==> src/rtl/morse_pkg.sv <==
// Shared definitions for the Morse receiver.
//  - state_t     : receiver FSM states (IDLE / MARK / SPACE)
//  - MAX_ELEM    : maximum dots/dashes held in one symbol
//  - LEN_W       : width of the symbol element count
//  - ASCII_*     : fixed output characters (word space, unknown symbol)
//  - ELEM_*      : element encoding inside the symbol shift register
//  - valid_mask(): selects the low len bits of a symbol pattern
package morse_pkg;

  typedef enum logic [1:0] {
    IDLE  = 2'd0,
    MARK  = 2'd1,
    SPACE = 2'd2
  } state_t;

  localparam int MAX_ELEM = 6;
  localparam int LEN_W    = 3;

  localparam logic [7:0] ASCII_SPACE   = 8'h20;
  localparam logic [7:0] ASCII_UNKNOWN = 8'h3F;

  localparam logic ELEM_DOT  = 1'b0;
  localparam logic ELEM_DASH = 1'b1;

  // Bit i is set when element i of a len-element symbol is present.
  function automatic logic [MAX_ELEM-1:0] valid_mask(input logic [LEN_W-1:0] len);
    logic [MAX_ELEM-1:0] m;
    for (int i = 0; i < MAX_ELEM; i++) begin
      m[i] = (LEN_W'(i) < len);
    end
    return m;
  endfunction

endpackage

==> src/rtl/morse_if.sv <==
// Keyed-line input and decoded-character output of the Morse receiver.
//  din   : keyed line, 1 = mark (tone), 0 = space; sampled every clock
//  ascii : last decoded character, held until the next one
//  start : one-cycle strobe marking a new ascii value
//  state : receiver FSM state, exposed for observation
// Handshake: start acts as a valid with no ready. The sink has no way to
// stall the receiver and must capture ascii in the cycle start is high;
// ascii is stable from that cycle until the next strobe.
// Modports: slave = receiver side, master = line source / character sink.
interface morse_if;
  import morse_pkg::*;

  logic       din;
  logic [7:0] ascii;
  logic       start;
  state_t     state;

  modport master (
    output din,
    input  ascii,
    input  start,
    input  state
  );

  modport slave (
    input  din,
    output ascii,
    output start,
    output state
  );

endinterface

==> src/rtl/morse_lut.sv <==
// Combinational Morse symbol decoder.
//  len     : number of elements in the symbol (1..MAX_ELEM)
//  pattern : elements, first element in the highest used bit, last in bit 0
//            (dot = 0, dash = 1)
//  ovf     : symbol had more than MAX_ELEM elements
//  ascii   : uppercase letter / digit, or '?' for overflow and unmapped codes
module morse_lut
  import morse_pkg::*;
(
  input  logic [LEN_W-1:0]    len,
  input  logic [MAX_ELEM-1:0] pattern,
  input  logic                ovf,
  output logic [7:0]          ascii
);

  logic [MAX_ELEM-1:0] code;

  always_comb begin
    code  = pattern & valid_mask(len);
    ascii = ASCII_UNKNOWN;
    if (!ovf) begin
      // Key is {len, code}; len disambiguates codes sharing the same bits.
      case ({len, code})
        9'b010_000001: ascii = 8'h41; // A .-
        9'b100_001000: ascii = 8'h42; // B -...
        9'b100_001010: ascii = 8'h43; // C -.-.
        9'b011_000100: ascii = 8'h44; // D -..
        9'b001_000000: ascii = 8'h45; // E .
        9'b100_000010: ascii = 8'h46; // F ..-.
        9'b011_000110: ascii = 8'h47; // G --.
        9'b100_000000: ascii = 8'h48; // H ....
        9'b010_000000: ascii = 8'h49; // I ..
        9'b100_000111: ascii = 8'h4A; // J .---
        9'b011_000101: ascii = 8'h4B; // K -.-
        9'b100_000100: ascii = 8'h4C; // L .-..
        9'b010_000011: ascii = 8'h4D; // M --
        9'b010_000010: ascii = 8'h4E; // N -.
        9'b011_000111: ascii = 8'h4F; // O ---
        9'b100_000110: ascii = 8'h50; // P .--.
        9'b100_001101: ascii = 8'h51; // Q --.-
        9'b011_000010: ascii = 8'h52; // R .-.
        9'b011_000000: ascii = 8'h53; // S ...
        9'b001_000001: ascii = 8'h54; // T -
        9'b011_000001: ascii = 8'h55; // U ..-
        9'b100_000001: ascii = 8'h56; // V ...-
        9'b011_000011: ascii = 8'h57; // W .--
        9'b100_001001: ascii = 8'h58; // X -..-
        9'b100_001011: ascii = 8'h59; // Y -.--
        9'b100_001100: ascii = 8'h5A; // Z --..
        9'b101_011111: ascii = 8'h30; // 0 -----
        9'b101_001111: ascii = 8'h31; // 1 .----
        9'b101_000111: ascii = 8'h32; // 2 ..---
        9'b101_000011: ascii = 8'h33; // 3 ...--
        9'b101_000001: ascii = 8'h34; // 4 ....-
        9'b101_000000: ascii = 8'h35; // 5 .....
        9'b101_010000: ascii = 8'h36; // 6 -....
        9'b101_011000: ascii = 8'h37; // 7 --...
        9'b101_011100: ascii = 8'h38; // 8 ---..
        9'b101_011110: ascii = 8'h39; // 9 ----.
        default:       ascii = ASCII_UNKNOWN;
      endcase
    end
  end

endmodule

==> src/rtl/top_block.sv <==
// Morse receiver: one clock = one Morse time unit.
// Measures mark/space run lengths on the keyed line, collects dots and
// dashes into a symbol, and emits the decoded character (or a word space)
// with a one-cycle strobe.
//  clk   : system clock
//  reset : asynchronous, active-low
//  bus   : morse_if.slave (din in; ascii, start, state out)
// Parameters:
//  DASH_MIN : mark run >= DASH_MIN is a dash, shorter is a dot
//  LGAP_MIN : space run reaching LGAP_MIN ends a letter
//  WGAP_MIN : space run reaching WGAP_MIN ends a word (must exceed LGAP_MIN)
//  CNT_W    : run counter width, counter saturates at all-ones
module top_block
  import morse_pkg::*;
#(
  parameter int DASH_MIN = 2,
  parameter int LGAP_MIN = 2,
  parameter int WGAP_MIN = 5,
  parameter int CNT_W    = 4
) (
  input  logic   clk,
  input  logic   reset,
  morse_if.slave bus
);

  state_t              state, state_next;
  logic [CNT_W-1:0]    run, run_next;
  logic [MAX_ELEM-1:0] pattern, pattern_next;
  logic [LEN_W-1:0]    len, len_next;
  logic                ovf, ovf_next;
  logic                pend, pend_next;
  logic [7:0]          ascii_q;
  logic                start_q;

  // Symbol after this cycle's append, before any letter-end clear.
  logic [MAX_ELEM-1:0] buf_pattern;
  logic [LEN_W-1:0]    buf_len;
  logic                buf_ovf;

  logic                emit_letter;
  logic                emit_space;
  logic [7:0]          lut_ascii;

  morse_lut u_lut (
    .len     (buf_len),
    .pattern (buf_pattern),
    .ovf     (buf_ovf),
    .ascii   (lut_ascii)
  );

  always_ff @(posedge clk or negedge reset) begin
    if (!reset) begin
      state   <= IDLE;
      run     <= '0;
      pattern <= '0;
      len     <= '0;
      ovf     <= 1'b0;
      pend    <= 1'b0;
      ascii_q <= 8'h00;
      start_q <= 1'b0;
    end else begin
      state   <= state_next;
      run     <= run_next;
      pattern <= pattern_next;
      len     <= len_next;
      ovf     <= ovf_next;
      pend    <= pend_next;
      start_q <= emit_letter | emit_space;
      if (emit_letter) begin
        ascii_q <= lut_ascii;
      end else if (emit_space) begin
        ascii_q <= ASCII_SPACE;
      end
    end
  end

  always_comb begin
    state_next   = state;
    run_next     = run;
    buf_pattern  = pattern;
    buf_len      = len;
    buf_ovf      = ovf;
    pattern_next = pattern;
    len_next     = len;
    ovf_next     = ovf;
    pend_next    = pend;
    emit_letter  = 1'b0;
    emit_space   = 1'b0;

    case (state)
      IDLE: begin
        if (bus.din) begin
          state_next = MARK;
          run_next   = CNT_W'(1);
        end
      end
      MARK: begin
        if (bus.din) begin
          run_next = (run == {CNT_W{1'b1}}) ? run : run + 1'b1;
        end else begin
          state_next = SPACE;
          run_next   = CNT_W'(1);
          // A full buffer keeps its contents; the extra element only
          // marks the symbol as overflowed.
          if (len == LEN_W'(MAX_ELEM)) begin
            buf_ovf = 1'b1;
          end else begin
            buf_pattern = {pattern[MAX_ELEM-2:0],
                           (run >= CNT_W'(DASH_MIN)) ? ELEM_DASH : ELEM_DOT};
            buf_len     = len + 1'b1;
          end
        end
      end
      SPACE: begin
        if (bus.din) begin
          state_next = MARK;
          run_next   = CNT_W'(1);
        end else begin
          run_next = (run == {CNT_W{1'b1}}) ? run : run + 1'b1;
        end
      end
      default: begin
        state_next = IDLE;
        run_next   = '0;
      end
    endcase

    // Gap thresholds are detected on the counter value being written, so the
    // strobe register loads on the same edge that samples the threshold zero.
    // Equality fires once per gap even when the counter later saturates.
    if (state_next == SPACE && run_next == CNT_W'(LGAP_MIN) &&
        (buf_len != '0 || buf_ovf)) begin
      emit_letter = 1'b1;
      pend_next   = 1'b1;
    end else if (state_next == SPACE && run_next == CNT_W'(WGAP_MIN) && pend) begin
      emit_space = 1'b1;
      pend_next  = 1'b0;
    end

    if (emit_letter) begin
      pattern_next = '0;
      len_next     = '0;
      ovf_next     = 1'b0;
    end else begin
      pattern_next = buf_pattern;
      len_next     = buf_len;
      ovf_next     = buf_ovf;
    end
  end

  assign bus.ascii = ascii_q;
  assign bus.start = start_q;
  assign bus.state = state;

endmodule

==> src/flat_wrapper.sv <==
// flat-port wrapper written by rule: the top's interface ports become plain ports
module top_block_flat import morse_pkg::*;
#(
  parameter int DASH_MIN = 2,
  parameter int LGAP_MIN = 2,
  parameter int WGAP_MIN = 5,
  parameter int CNT_W    = 4
)
  (clk, reset, bus_din, bus_ascii, bus_start, bus_state);
  morse_if bus_i ();
  input  logic clk;
  input  logic reset;
  input wire logic [$bits(bus_i.din)-1:0] bus_din;
  output wire logic [$bits(bus_i.ascii)-1:0] bus_ascii;
  output wire logic [$bits(bus_i.start)-1:0] bus_start;
  output wire logic [$bits(bus_i.state)-1:0] bus_state;
  assign bus_i.din = bus_din;
  assign bus_ascii = bus_i.ascii;
  assign bus_start = bus_i.start;
  assign bus_state = bus_i.state;
  top_block #(.DASH_MIN(DASH_MIN), .LGAP_MIN(LGAP_MIN), .WGAP_MIN(WGAP_MIN), .CNT_W(CNT_W)) u_core (.clk(clk), .reset(reset), .bus(bus_i));
endmodule
==> config.mk <==
export PLATFORM = asap7
export DESIGN_NAME = top_block_flat
export DESIGN_NICKNAME = d
export VERILOG_FILES = /design/src/rtl/morse_pkg.sv /design/src/rtl/morse_if.sv /design/src/rtl/morse_lut.sv /design/src/rtl/top_block.sv /design/src/flat_wrapper.sv
export SDC_FILE = /design/constraint.sdc
export NUM_CORES = 1
export LEC_CHECK = 0
export ABC_AREA = 1
export BUFFER_PORTS_ARGS = -buffer_cell BUFx4_ASAP7_75t_R
export CORE_ASPECT_RATIO = 1.75
export CORE_MARGIN = 2
export CORE_UTILIZATION = 30
export CORNER = TC
export CTS_CLUSTER_DIAMETER = 5
export DETAILED_ROUTE_END_ITERATION = 12
export GPL_TIMING_DRIVEN = 0
export PLACE_DENSITY = 0.45
export SYNTH_ARGS = -nofsm -noshare
export SYNTH_HDL_FRONTEND = slang
export SYNTH_SLANG_ARGS = --single-unit
==> constraint.sdc <==
# times in ps, capacitances in fF
create_clock -name clk -period 770 [get_ports clk]
set_input_delay 115.5 -clock clk [delete_from_list [all_inputs] [get_ports clk]]
set_output_delay 115.5 -clock clk [all_outputs]
set_load 3 [all_outputs]
==> metrics, run 1 <==
Worst Hold End u_core.bus.ascii[6]; # DRC 0; GP Congestion 0.533; root buffer cell BUFx4; site row count 52; largest family of logic cells by synthesized area simple AND/OR/NAND/NOR gates; vias in the first global route 2,458; fill count 653; Synth top area share 0.254; min-delay worst type reg2reg; synth-to-layout area growth 15.5%; RSZ-0062 raised after global routing no; Bufs and invs on worst path 1; LEAKAGE 27.7 nW; XOR/XNOR Fraction of Synth Area 0.00896; Post-CTS Setup Bufs 0; hold path start u_core.bus.ascii[6]; storage element area 9.10 sq um; Distinct cells, synth 29; Final min period 518 ps; area of the multi-input gates 23.3 sq um; Comb pwr share 0.751; RR Startpoint u_core.bus.state[1]; routed wire length per instance 1.77 um; CTS Buffer Depth 2; endpoint class of the critical path register; critical path class reg2reg; Post-Syn Instances 313; diode count 0; Worst Max-Slew Pin Slew 123 ps; Critical Path Max Stage Delay 86 ps; fraction of layout cells with a size suffix above 1 0.165; Port Buf Inserts 11; Startpoint Class register; Final Max Slew Viols 0; Max Cap Viol 0; via/cell ratio 5.41; NumNets Final 355; setup ws final 252 ps; reg2reg setup slack 252 ps; mean post-synth cell area 0.114 sq um; Die ar. 226 sq um; wire length on M4 17 um; CTS tree done; Final Skew 3.26 ps; Synthesis Warnings 1; Die H 18.4 um; Place WS 210 ps; final hold viol count 0; WHS 59.1 ps; Net Switching 0.197 mW; switching part of the total 0.575; CP Cell Sequence INVx4 > NOR2x2 > NAND2x2 > OAI21x1 > NAND2x2 > NAND2x2 > OAI21x1 > NOR2x2 > NAND2x1 > OAI21x1 > AOI211x1 > NAND2x1 > OAI21x1 > OAI21x1 > NAND2x2; Synth area leaders DFFASRHQNx1 (25%), NAND2x1 (15%), NOR2x1 (8.8%); adder-cell share of the synthesized area 0; maximum vdd ir drop 1480 uV; die width 12.3 um; Max Clock Freq 1930 MHz; Final TNS setup 0 ps; DR WL M3 513 um; Crit Path Max Fanout 9; M2 WL 255 um; starting density of the core 0.313; # IOs 14; Setup Viol. Count Final 0; First-pass DRT Iterations 2; sequential area share after synthesis 0.254; worst skew pair latency 55 ps; post-cts sizing count 0; gr ovfl total 0; most area-hungry cell type in the Yosys netlist DFFASRHQNx1; antenna viol nets, final 0; CP max stage cell DFFASRHQNx1; Mapped Area 35.8 sq um; CP required 809 ps; detailed placement HPWL 696 um; hold-fix buffers at CTS 0; Hold Crit Depth 1; delay-heaviest family, CP compound AO/OA/AOI/OAI gates; GRT Resource Usage Total 0.0449; 1st-iter DRT viols 36; most frequent CP cell OAI21x1; result of the run finished, final reports clean; Vias 2,460; Pint 0.145 mW; pin count of the biggest net entering global routing 25; P per Cell Area 8280 mW/mm^2; Simple-Gate Fraction of Synth Area 0.461; clk sinks 24; Core ar. 114 sq um; complex-gate fraction of the synthesized area 0.180; sequential share of power 0.192; Clk network pwr share 0.057; Slew Limit Headroom 0.614; Clk pin slew, worst setup/hold paths 28 ps; drt total wl 804 um; CTS HTree Levels 1; Final Cycle Share 0.672; worst r2r dst u_core.bus.ascii[4]; Yosys reg bits 24; crit path DAT 557 ps; first-pass GRT wire length 1.29 mm; worst r2r path cells 15; CTS Buf Count 3
-- cells by family after synthesis --
| kind of cell | after synthesis |
|---|---|
| buffers and inverters | 66 |
| AOI/OAI and AO/OA | 56 |
| other | 2 |
| and+or+nand+nor | 163 |
| DFF | 24 |
| xor gates and xnor gates | 2 |
-- registers in the layout, indices dropped and copies added (netlist names) --
name	count
u_core.bus.ascii	7
u_core.pattern	5
u_core.run	4
u_core.len	3
u_core.bus.state	2
u_core.bus.start	1
u_core.ovf	1
u_core.pend	1
-- Yosys cell counts (all sizes together) --
| library cell | instances |
|---|---|
| AND2 | 13 |
| AND3 | 10 |
| AO21 | 7 |
| AO22 | 2 |
| AO32 | 1 |
| AOI21 | 16 |
| AOI211 | 1 |
| AOI22 | 1 |
| BUF | 8 |
| DFFASRHQN | 24 |
| INV | 58 |
| NAND2 | 68 |
| NAND3 | 15 |
| NOR2 | 42 |
| NOR3 | 6 |
| OA21 | 4 |
| OAI21 | 22 |
| OAI22 | 2 |
| OR3 | 8 |
| OR4 | 1 |
| TIEHI | 1 |
| TIELO | 1 |
| XOR2 | 2 |
-- worst max-delay path by stage --
| stage | from | to | slack (ps) | cells past startpoint |
|---|---|---|---|---|
| 2_1_floorplan | bus_din | u_core.bus.ascii[0] | 266 | 17 |
| 3_3_place_gp | bus_din | u_core.bus.ascii[0] | 210 | 16 |
| 3_5_place_dp | bus_din | u_core.bus.ascii[0] | 210 | 16 |
| 4_1_cts | u_core.bus.state[1] | u_core.bus.ascii[4] | 249 | 15 |
| 5_1_grt | u_core.bus.state[1] | u_core.bus.ascii[4] | 227 | 15 |
| 6_report | u_core.bus.state[1] | u_core.bus.ascii[4] | 252 | 15 |
-- cell usage in the layout (no fill, tap or decap), drive strengths merged, types with 4 or more instances in the layout --
| cell | synthesis | routed |
|---|---|---|
| NAND2 | 68 | 68 |
| INV | 58 | 59 |
| NOR2 | 42 | 42 |
| DFFASRHQN | 24 | 24 |
| TIEHI | 1 | 24 |
| OAI21 | 22 | 22 |
| BUF | 8 | 22 |
| AOI21 | 16 | 16 |
| NAND3 | 15 | 15 |
| AND2 | 13 | 13 |
| AND3 | 10 | 10 |
| OR3 | 8 | 8 |
| AO21 | 7 | 7 |
| NOR3 | 6 | 6 |
| OA21 | 4 | 4 |
-- power by group through the flow --
stage	clock network, mW	registers, mW	logic, mW
after floorplan	0	0.0654	0.219
after global placement	0	0.0670	0.258
after detailed placement	0	0.0671	0.258
after CTS	0.0202	0.0659	0.259
after global routing	0.0213	0.0665	0.270
final	0.0196	0.0656	0.257
-- per-layer routing --
metal	vias up	GRT usage	part of all wire
M1	1026	-	-
M2	1362	0.0767	0.32
M3	57	0.118	0.64
M4	15	0.00300	0.021
M5	0	0.0127	0.022
M6	0	0	0
M7	-	0	0
-- through the flow --
stage	util	power [mW]	area [sq um]	instances
floorplan	-	0.285	36.8	336
global placement	0.358	0.325	40.9	451
detailed placement	0.358	0.325	40.9	451
CTS	0.361	0.345	41.3	455
global route	0.361	0.357	41.3	455
finish	0.361	0.342	41.3	455
-- cell type report --
| cell class | instances | share of cell area |
|---|---|---|
| flip-flops and latches | 24 | 0.220 |
| repair buffers | 11 | 0.0272 |
| clock inverters | 1 | 0.00176 |
| clock buffers | 3 | 0.00741 |
| well taps | 104 | 0.0734 |
| multi-input cells | 221 | 0.563 |
| inverters | 58 | 0.0635 |
| tie cells | 25 | 0.0265 |
| plain buffers | 8 | 0.0169 |
No activity file was read; power rests on OpenSTA's default activity.
==> run 2, diff against run 1 <==
- ABC_AREA: 1 -> 0
- PLACE_DENSITY: 0.45 -> 0.47
- clock period: 770 -> 424 ps (I/O delays scaled with it)
==> run 2 against run 1 <==
Clock skew is 1.3 ps higher. Sequential share of layout area down 0.73 points. Setup slack worse by 250 ps. Total power up 79%. Worst hold slack got worse by 48 ps. Critical path depth down 5. First-iteration DRC count grew 150%. Non-clock buffer count up 22. Die area is 1.3% lower.
==> metrics, run 2 <==
Mapped Area 35.1 sq um; maximum vdd ir drop 2700 uV; Worst Max-Slew Pin Slew 74.1 ps; DR WL M3 566 um; first-pass GRT wire length 1.42 mm; final hold viol count 0; Yosys reg bits 24; sequential area share after synthesis 0.259; min-delay worst type in2async; most common cell after layout, fill and taps aside INVx1; most instantiated cells after synthesis INVx1 (28), DFFASRHQNx1 (24), OA21x2 (22); gr ovfl total 0; most frequent cells in the layout INVx1 (28), DFFASRHQNx1 (24), TIEHIx1 (24), OA21x2 (22), AO21x1 (19); RSZ-0062 raised after global routing yes; ys async rst share 1.00; CTS Buffer Depth 2; Main synth FF type DFFASRHQNx1; drt total wl 923 um; hold-fix buffers at CTS 0; max FFs per register 7; Synth area leaders DFFASRHQNx1 (26%), OA21x2 (6.4%), AND2x2 (4.7%); Design Power 0.613 mW; vias in the first global route 2,706; clk sinks 24; Final min period 417 ps; Final Cycle Share 0.984; Vias 2,897; NumNets Final 345; wire length on M4 40 um; Crit Path Max Fanout 7; result of the run finished, final reports clean; mean post-synth cell area 0.122 sq um; Distinct cells, synth 43; fill count 623; worst skew pair latency 57 ps; starting density of the core 0.309; CTS HTree Levels 1; antenna viol nets, final 0; First-pass DRT Iterations 3; Startpoint Class register; Post-Syn Instances 287; crit path DAT 457 ps; detailed placement HPWL 740 um; LEAKAGE 33.1 nW; P per Cell Area 14,300 mW/mm^2; # DRC 0; fraction of layout cells with a size suffix above 1 0.384; Synthesis Warnings 1; Slew Limit Headroom 0.768; GP Congestion 0.549; via/cell ratio 6.51; diode count 0; Die ar. 223 sq um; Die H 18.3 um; Max Clock Freq 2400 MHz; CTS tree done; endpoint class of the critical path register; Clk pin slew, worst setup/hold paths 30 ps; CP required 463 ps; root buffer cell BUFx4; synth-to-layout area growth 21.7%; most common cell in the netlist INVx1; # IOs 14; placed instance count 426; Final Skew 4.54 ps; die width 12.2 um; M2 WL 306 um; final std cells w/o fill 445; 1st-iter DRT viols 89; Setup Viol. Count Final 0; Max Cap Viol 0; critical path class reg2reg; CTS Buf Count 3; GRT Resource Usage Total 0.0488; site row count 52; routed wire length per instance 2.07 um; Core ar. 114 sq um; Port Buf Inserts 12; most area-hungry cell type in the Yosys netlist DFFASRHQNx1; pin count of the biggest net entering global routing 25; Final Max Slew Viols 0; Synth top area share 0.259
[run 2: cell count changes after synthesis, moves of 10 or more]
cell	previous run	this run
NOR2x1	36	13
INVx1	54	28
OA21x2	4	22
NAND3x1	15	2
AO21x1	7	19
AOI21x1	16	5
OR4x1	1	11
OA211x2	0	11
AND4x1	0	14
OAI21x1	22	6
NAND2x1	62	15
[run 2: repair_timing]
item,4_1_cts,5_1_grt
setup buffers,12,4
setup endpoints to repair,7,6
gates resized for setup,8,7
gates cloned,0,1
pin swaps,7,13
[run 2: cell type report]
cell class / instances / area, sq um / area share
Multi-Input combinational cell: 218 / 24.0 / 0.561
Sequential cell: 24 / 9.10 / 0.213
Tap cell: 104 / 3.03 / 0.0710
Timing Repair Buffer: 28 / 2.74 / 0.0641
Inverter: 29 / 1.28 / 0.0300
Buffer: 13 / 1.15 / 0.0270
Tie cell: 25 / 1.09 / 0.0256
Clock buffer: 3 / 0.306 / 0.00716
Clock inverter: 1 / 0.0729 / 0.00171
[run 2: worst max-delay path: stages, from the launching register on]
cell	delay, ps
DFFASRHQNx1	65
BUFx6f	24
OR2x6	30
AO211x2	36
OR4x1	57
NAND2x2	22
OA33x2	30
OA211x2	28
AND4x2	40
AND4x1	39
OA21x2	25
[run 2: metal layers]
| metal | track usage | vias to the layer above | share of wire |
|---|---|---|---|
| M2 | 0.0895 | 1652 | 0.33 |
| M7 | 0 | - | 0 |
| M4 | 0.00763 | 12 | 0.043 |
| M3 | 0.126 | 102 | 0.61 |
| M5 | 0.00706 | 0 | 0.011 |
| M6 | 0 | 0 | 0 |
| M1 | - | 1131 | - |
[run 2: where the power goes]
group,internal [mW],switching (mW)
registers,0.0995,0.0242
logic,0.218,0.234
clock network,0.0139,0.0226
total,0.332,0.281
[run 2: kinds of logic after synthesis]
logic type / Yosys count / share of synthesized area
AOI/OAI and AO/OA: 90 / 0.312
other: 2 / 0.00249
buffers and inverters: 44 / 0.0731
DFF: 24 / 0.259
xor gates and xnor gates: 4 / 0.0183
and+or+nand+nor: 123 / 0.335
[run 2: per-stage QoR]
step | setup TNS, ps | area, sq um | setup slack (ps) | hold slack, ps | util
after global placement | -262 | 40.4 | -43.9 | 57.3 | 0.355
after floorplan | 0 | 36.1 | 15.4 | 42.4 | -
after detailed placement | -251 | 40.4 | -42.4 | 57.6 | 0.355
after CTS | 0 | 42.2 | 0.646 | 13.1 | 0.371
final | 0 | 42.7 | 6.65 | 11.4 | 0.376
after global routing | -8.10 | 42.7 | -3.09 | 11.7 | 0.376
[run 2: worst paths after layout]
check,start,to,slack [ps],depth (start not counted)
max,u_core.bus.state[0],u_core.bus.ascii[2],7,10
min,reset,u_core.pattern[4],11,1
max reg2reg,u_core.bus.state[0],u_core.bus.ascii[2],7,10
min reg2reg,u_core.bus.ascii[6],u_core.bus.ascii[6],57,1
max in group asynchronous,reset,u_core.bus.ascii[1],387,1
min in group clk,bus_din,u_core.bus.state[1],50,3
==> run 3, diff against run 2 <==
- CELL_PAD_IN_SITES_DETAIL_PLACEMENT: default -> 0
- CELL_PAD_IN_SITES_GLOBAL_PLACEMENT: default -> 1
- PLACE_DENSITY: 0.47 -> 0.56
==> run 3 against run 2 <==
Critical path depth is 1 higher. Core utilization is 0.051 points higher. First-iteration DRC count shrank 30%. Via count up 1.8%. Non-clock buffer count down 1. Critical path type unchanged. Die area unchanged. Sequential power about the same. Setup slack better by 4.1 ps. Total power up 0.76%. Largest power group unchanged. Count of clock-buffer cells in the layout unchanged. Routed wire length rose by 2.9%. Clock power up 3%.
==> metrics, run 3 (synthesis gave the netlist of run 2 again) <==
gr ovfl total 0; DR WL M3 562 um; Critical Path Max Stage Delay 68 ps; NumNets Final 344; LEAKAGE 33.3 nW; antenna viol nets, final 0; WHS 11.9 ps; Clk pin slew, worst setup/hold paths 29 ps; worst skew pair latency 56 ps; Max Clock Freq 2420 MHz; # IOs 14; storage element area 9.10 sq um; uppermost layer routed M5; result of the run finished, final reports clean; wire length on M4 37 um; starting density of the core 0.309; Final Max Slew Viols 0; first-pass GRT wire length 1.49 mm; delay-heaviest family, CP simple AND/OR/NAND/NOR gates; RSZ-0062 raised after global routing yes; M2 WL 319 um; First-pass DRT Iterations 4; crit path DAT 454 ps; CP max stage cell DFFASRHQNx1; final std cells w/o fill 444; Die H 18.3 um; # DRC 0; area of the multi-input gates 24.0 sq um; Net Switching 0.285 mW; diode count 0; sequential share of power 0.199; Core ar. 114 sq um; Final min period 413 ps; CTS tree done; Setup Viol. Count Final 0; CTS HTree Levels 1; via/cell ratio 6.64; P per Cell Area 14,400 mW/mm^2; Worst Max-Slew Pin Slew 73.0 ps; fraction of layout cells with a size suffix above 1 0.379; CP Cell Sequence BUFx6f > AND2x2 > OA31x2 > OR4x1 > NAND2x2 > OA33x2 > OA211x2 > AND4x1 > BUFx3 > AO31x2 > AO21x2; pin count of the biggest net entering global routing 25; vias in the first global route 2,707; GP Congestion 0.550; site row count 52; Slew Limit Headroom 0.772; most frequent cells in the layout INVx1 (28), DFFASRHQNx1 (24), TIEHIx1 (24), OA21x2 (22), AO21x1 (19); placed instance count 426; maximum vdd ir drop 2890 uV; hold-fix buffers at CTS 0; synth-to-layout area growth 21.8%; endpoint class of the critical path register; Comb pwr share 0.740; Max Cap Viol 0; max FFs per register 7; critical path class reg2reg; 1st-iter DRT viols 62; CP required 465 ps; Clk network pwr share 0.061; routed wire length per instance 2.14 um; root buffer cell BUFx4; final hold viol count 0; fill count 604; Port Buf Inserts 12; Crit Path Max Fanout 5; detailed placement HPWL 752 um; CTS Buf Count 3; most common cell after layout, fill and taps aside INVx1; min-delay worst type in2async; switching part of the total 0.461; Die ar. 223 sq um; Pint 0.332 mW; Bufs and invs on worst path 2; Startpoint Class register; die width 12.2 um; Final Skew 3.82 ps; GRT Resource Usage Total 0.0516; Final Cycle Share 0.975; drt total wl 950 um; Vias 2,950; CTS Buffer Depth 2; clk sinks 24
-- run 3: changes by cell type in the layout (fill, tap and decap cells not counted) --
| cell | delta |
|---|---|
| AND3x1 | +1 |
| AND4x2 | -1 |
| NOR2x1 | -1 |
| BUFx6f | +2 |
| AND3x2 | -1 |
| NOR2x2 | +1 |
| AND4x1 | +1 |
| BUFx3 | -3 |
-- run 3: layout make-up --
type	count	share of cell area
well taps	104	0.0709
tie cells	25	0.0256
repair buffers	27	0.0647
clock buffers	3	0.00716
inverters	29	0.0300
clock inverters	1	0.00170
flip-flops and latches	24	0.213
multi-input cells	218	0.560
plain buffers	13	0.0269
-- run 3: path summary, 6_finish.rpt --
check | startpoint | end | slack [ps] | depth (start not counted)
min | reset | u_core.pend | 12 | 1
max reg2reg | u_core.len[1] | u_core.bus.ascii[0] | 11 | 11
min in group clk | bus_din | u_core.bus.state[1] | 51 | 3
max in group asynchronous | reset | u_core.len[2] | 392 | 1
min reg2reg | u_core.bus.ascii[6] | u_core.bus.ascii[6] | 56 | 1
max | u_core.len[1] | u_core.bus.ascii[0] | 11 | 11
-- run 3: power by group through the flow --
stage | combinational, mW | sequential (mW) | clock [mW]
global route | 0.477 | 0.125 | 0.0414
floorplan | 0.346 | 0.123 | 0
finish | 0.457 | 0.123 | 0.0377
detailed placement | 0.412 | 0.128 | 0
CTS | 0.442 | 0.124 | 0.0389
global placement | 0.410 | 0.129 | 0
-- run 3: metrics by stage --
stage                     area, sq um  total power, mW  setup slack, ps  utilization  TNS, ps
after detailed placement         40.4            0.540            -42.6        0.355     -262
after floorplan                  36.1            0.469             15.4            -        0
after CTS                        42.2            0.605            0.103        0.371        0
after global placement           40.4            0.539            -44.1        0.355     -268
final                            42.8            0.617             10.8        0.376        0
after global routing             42.8            0.643            -2.51        0.376    -7.10
-- run 3: routing by layer --
metal / up-vias / GRT usage
M1: 1129 / -
M2: 1703 / 0.0940
M3: 95 / 0.127
M4: 23 / 0.00905
M5: 0 / 0.0148
M6: 0 / 0
M7: - / 0
-- run 3: what timing repair did --
action                                  4_1_cts  5_1_grt
endpoints found under the setup margin        7        7
pin swaps                                     9       15
cloned                                        1        0
setup buffers                                11        4
resized for setup                             6        9
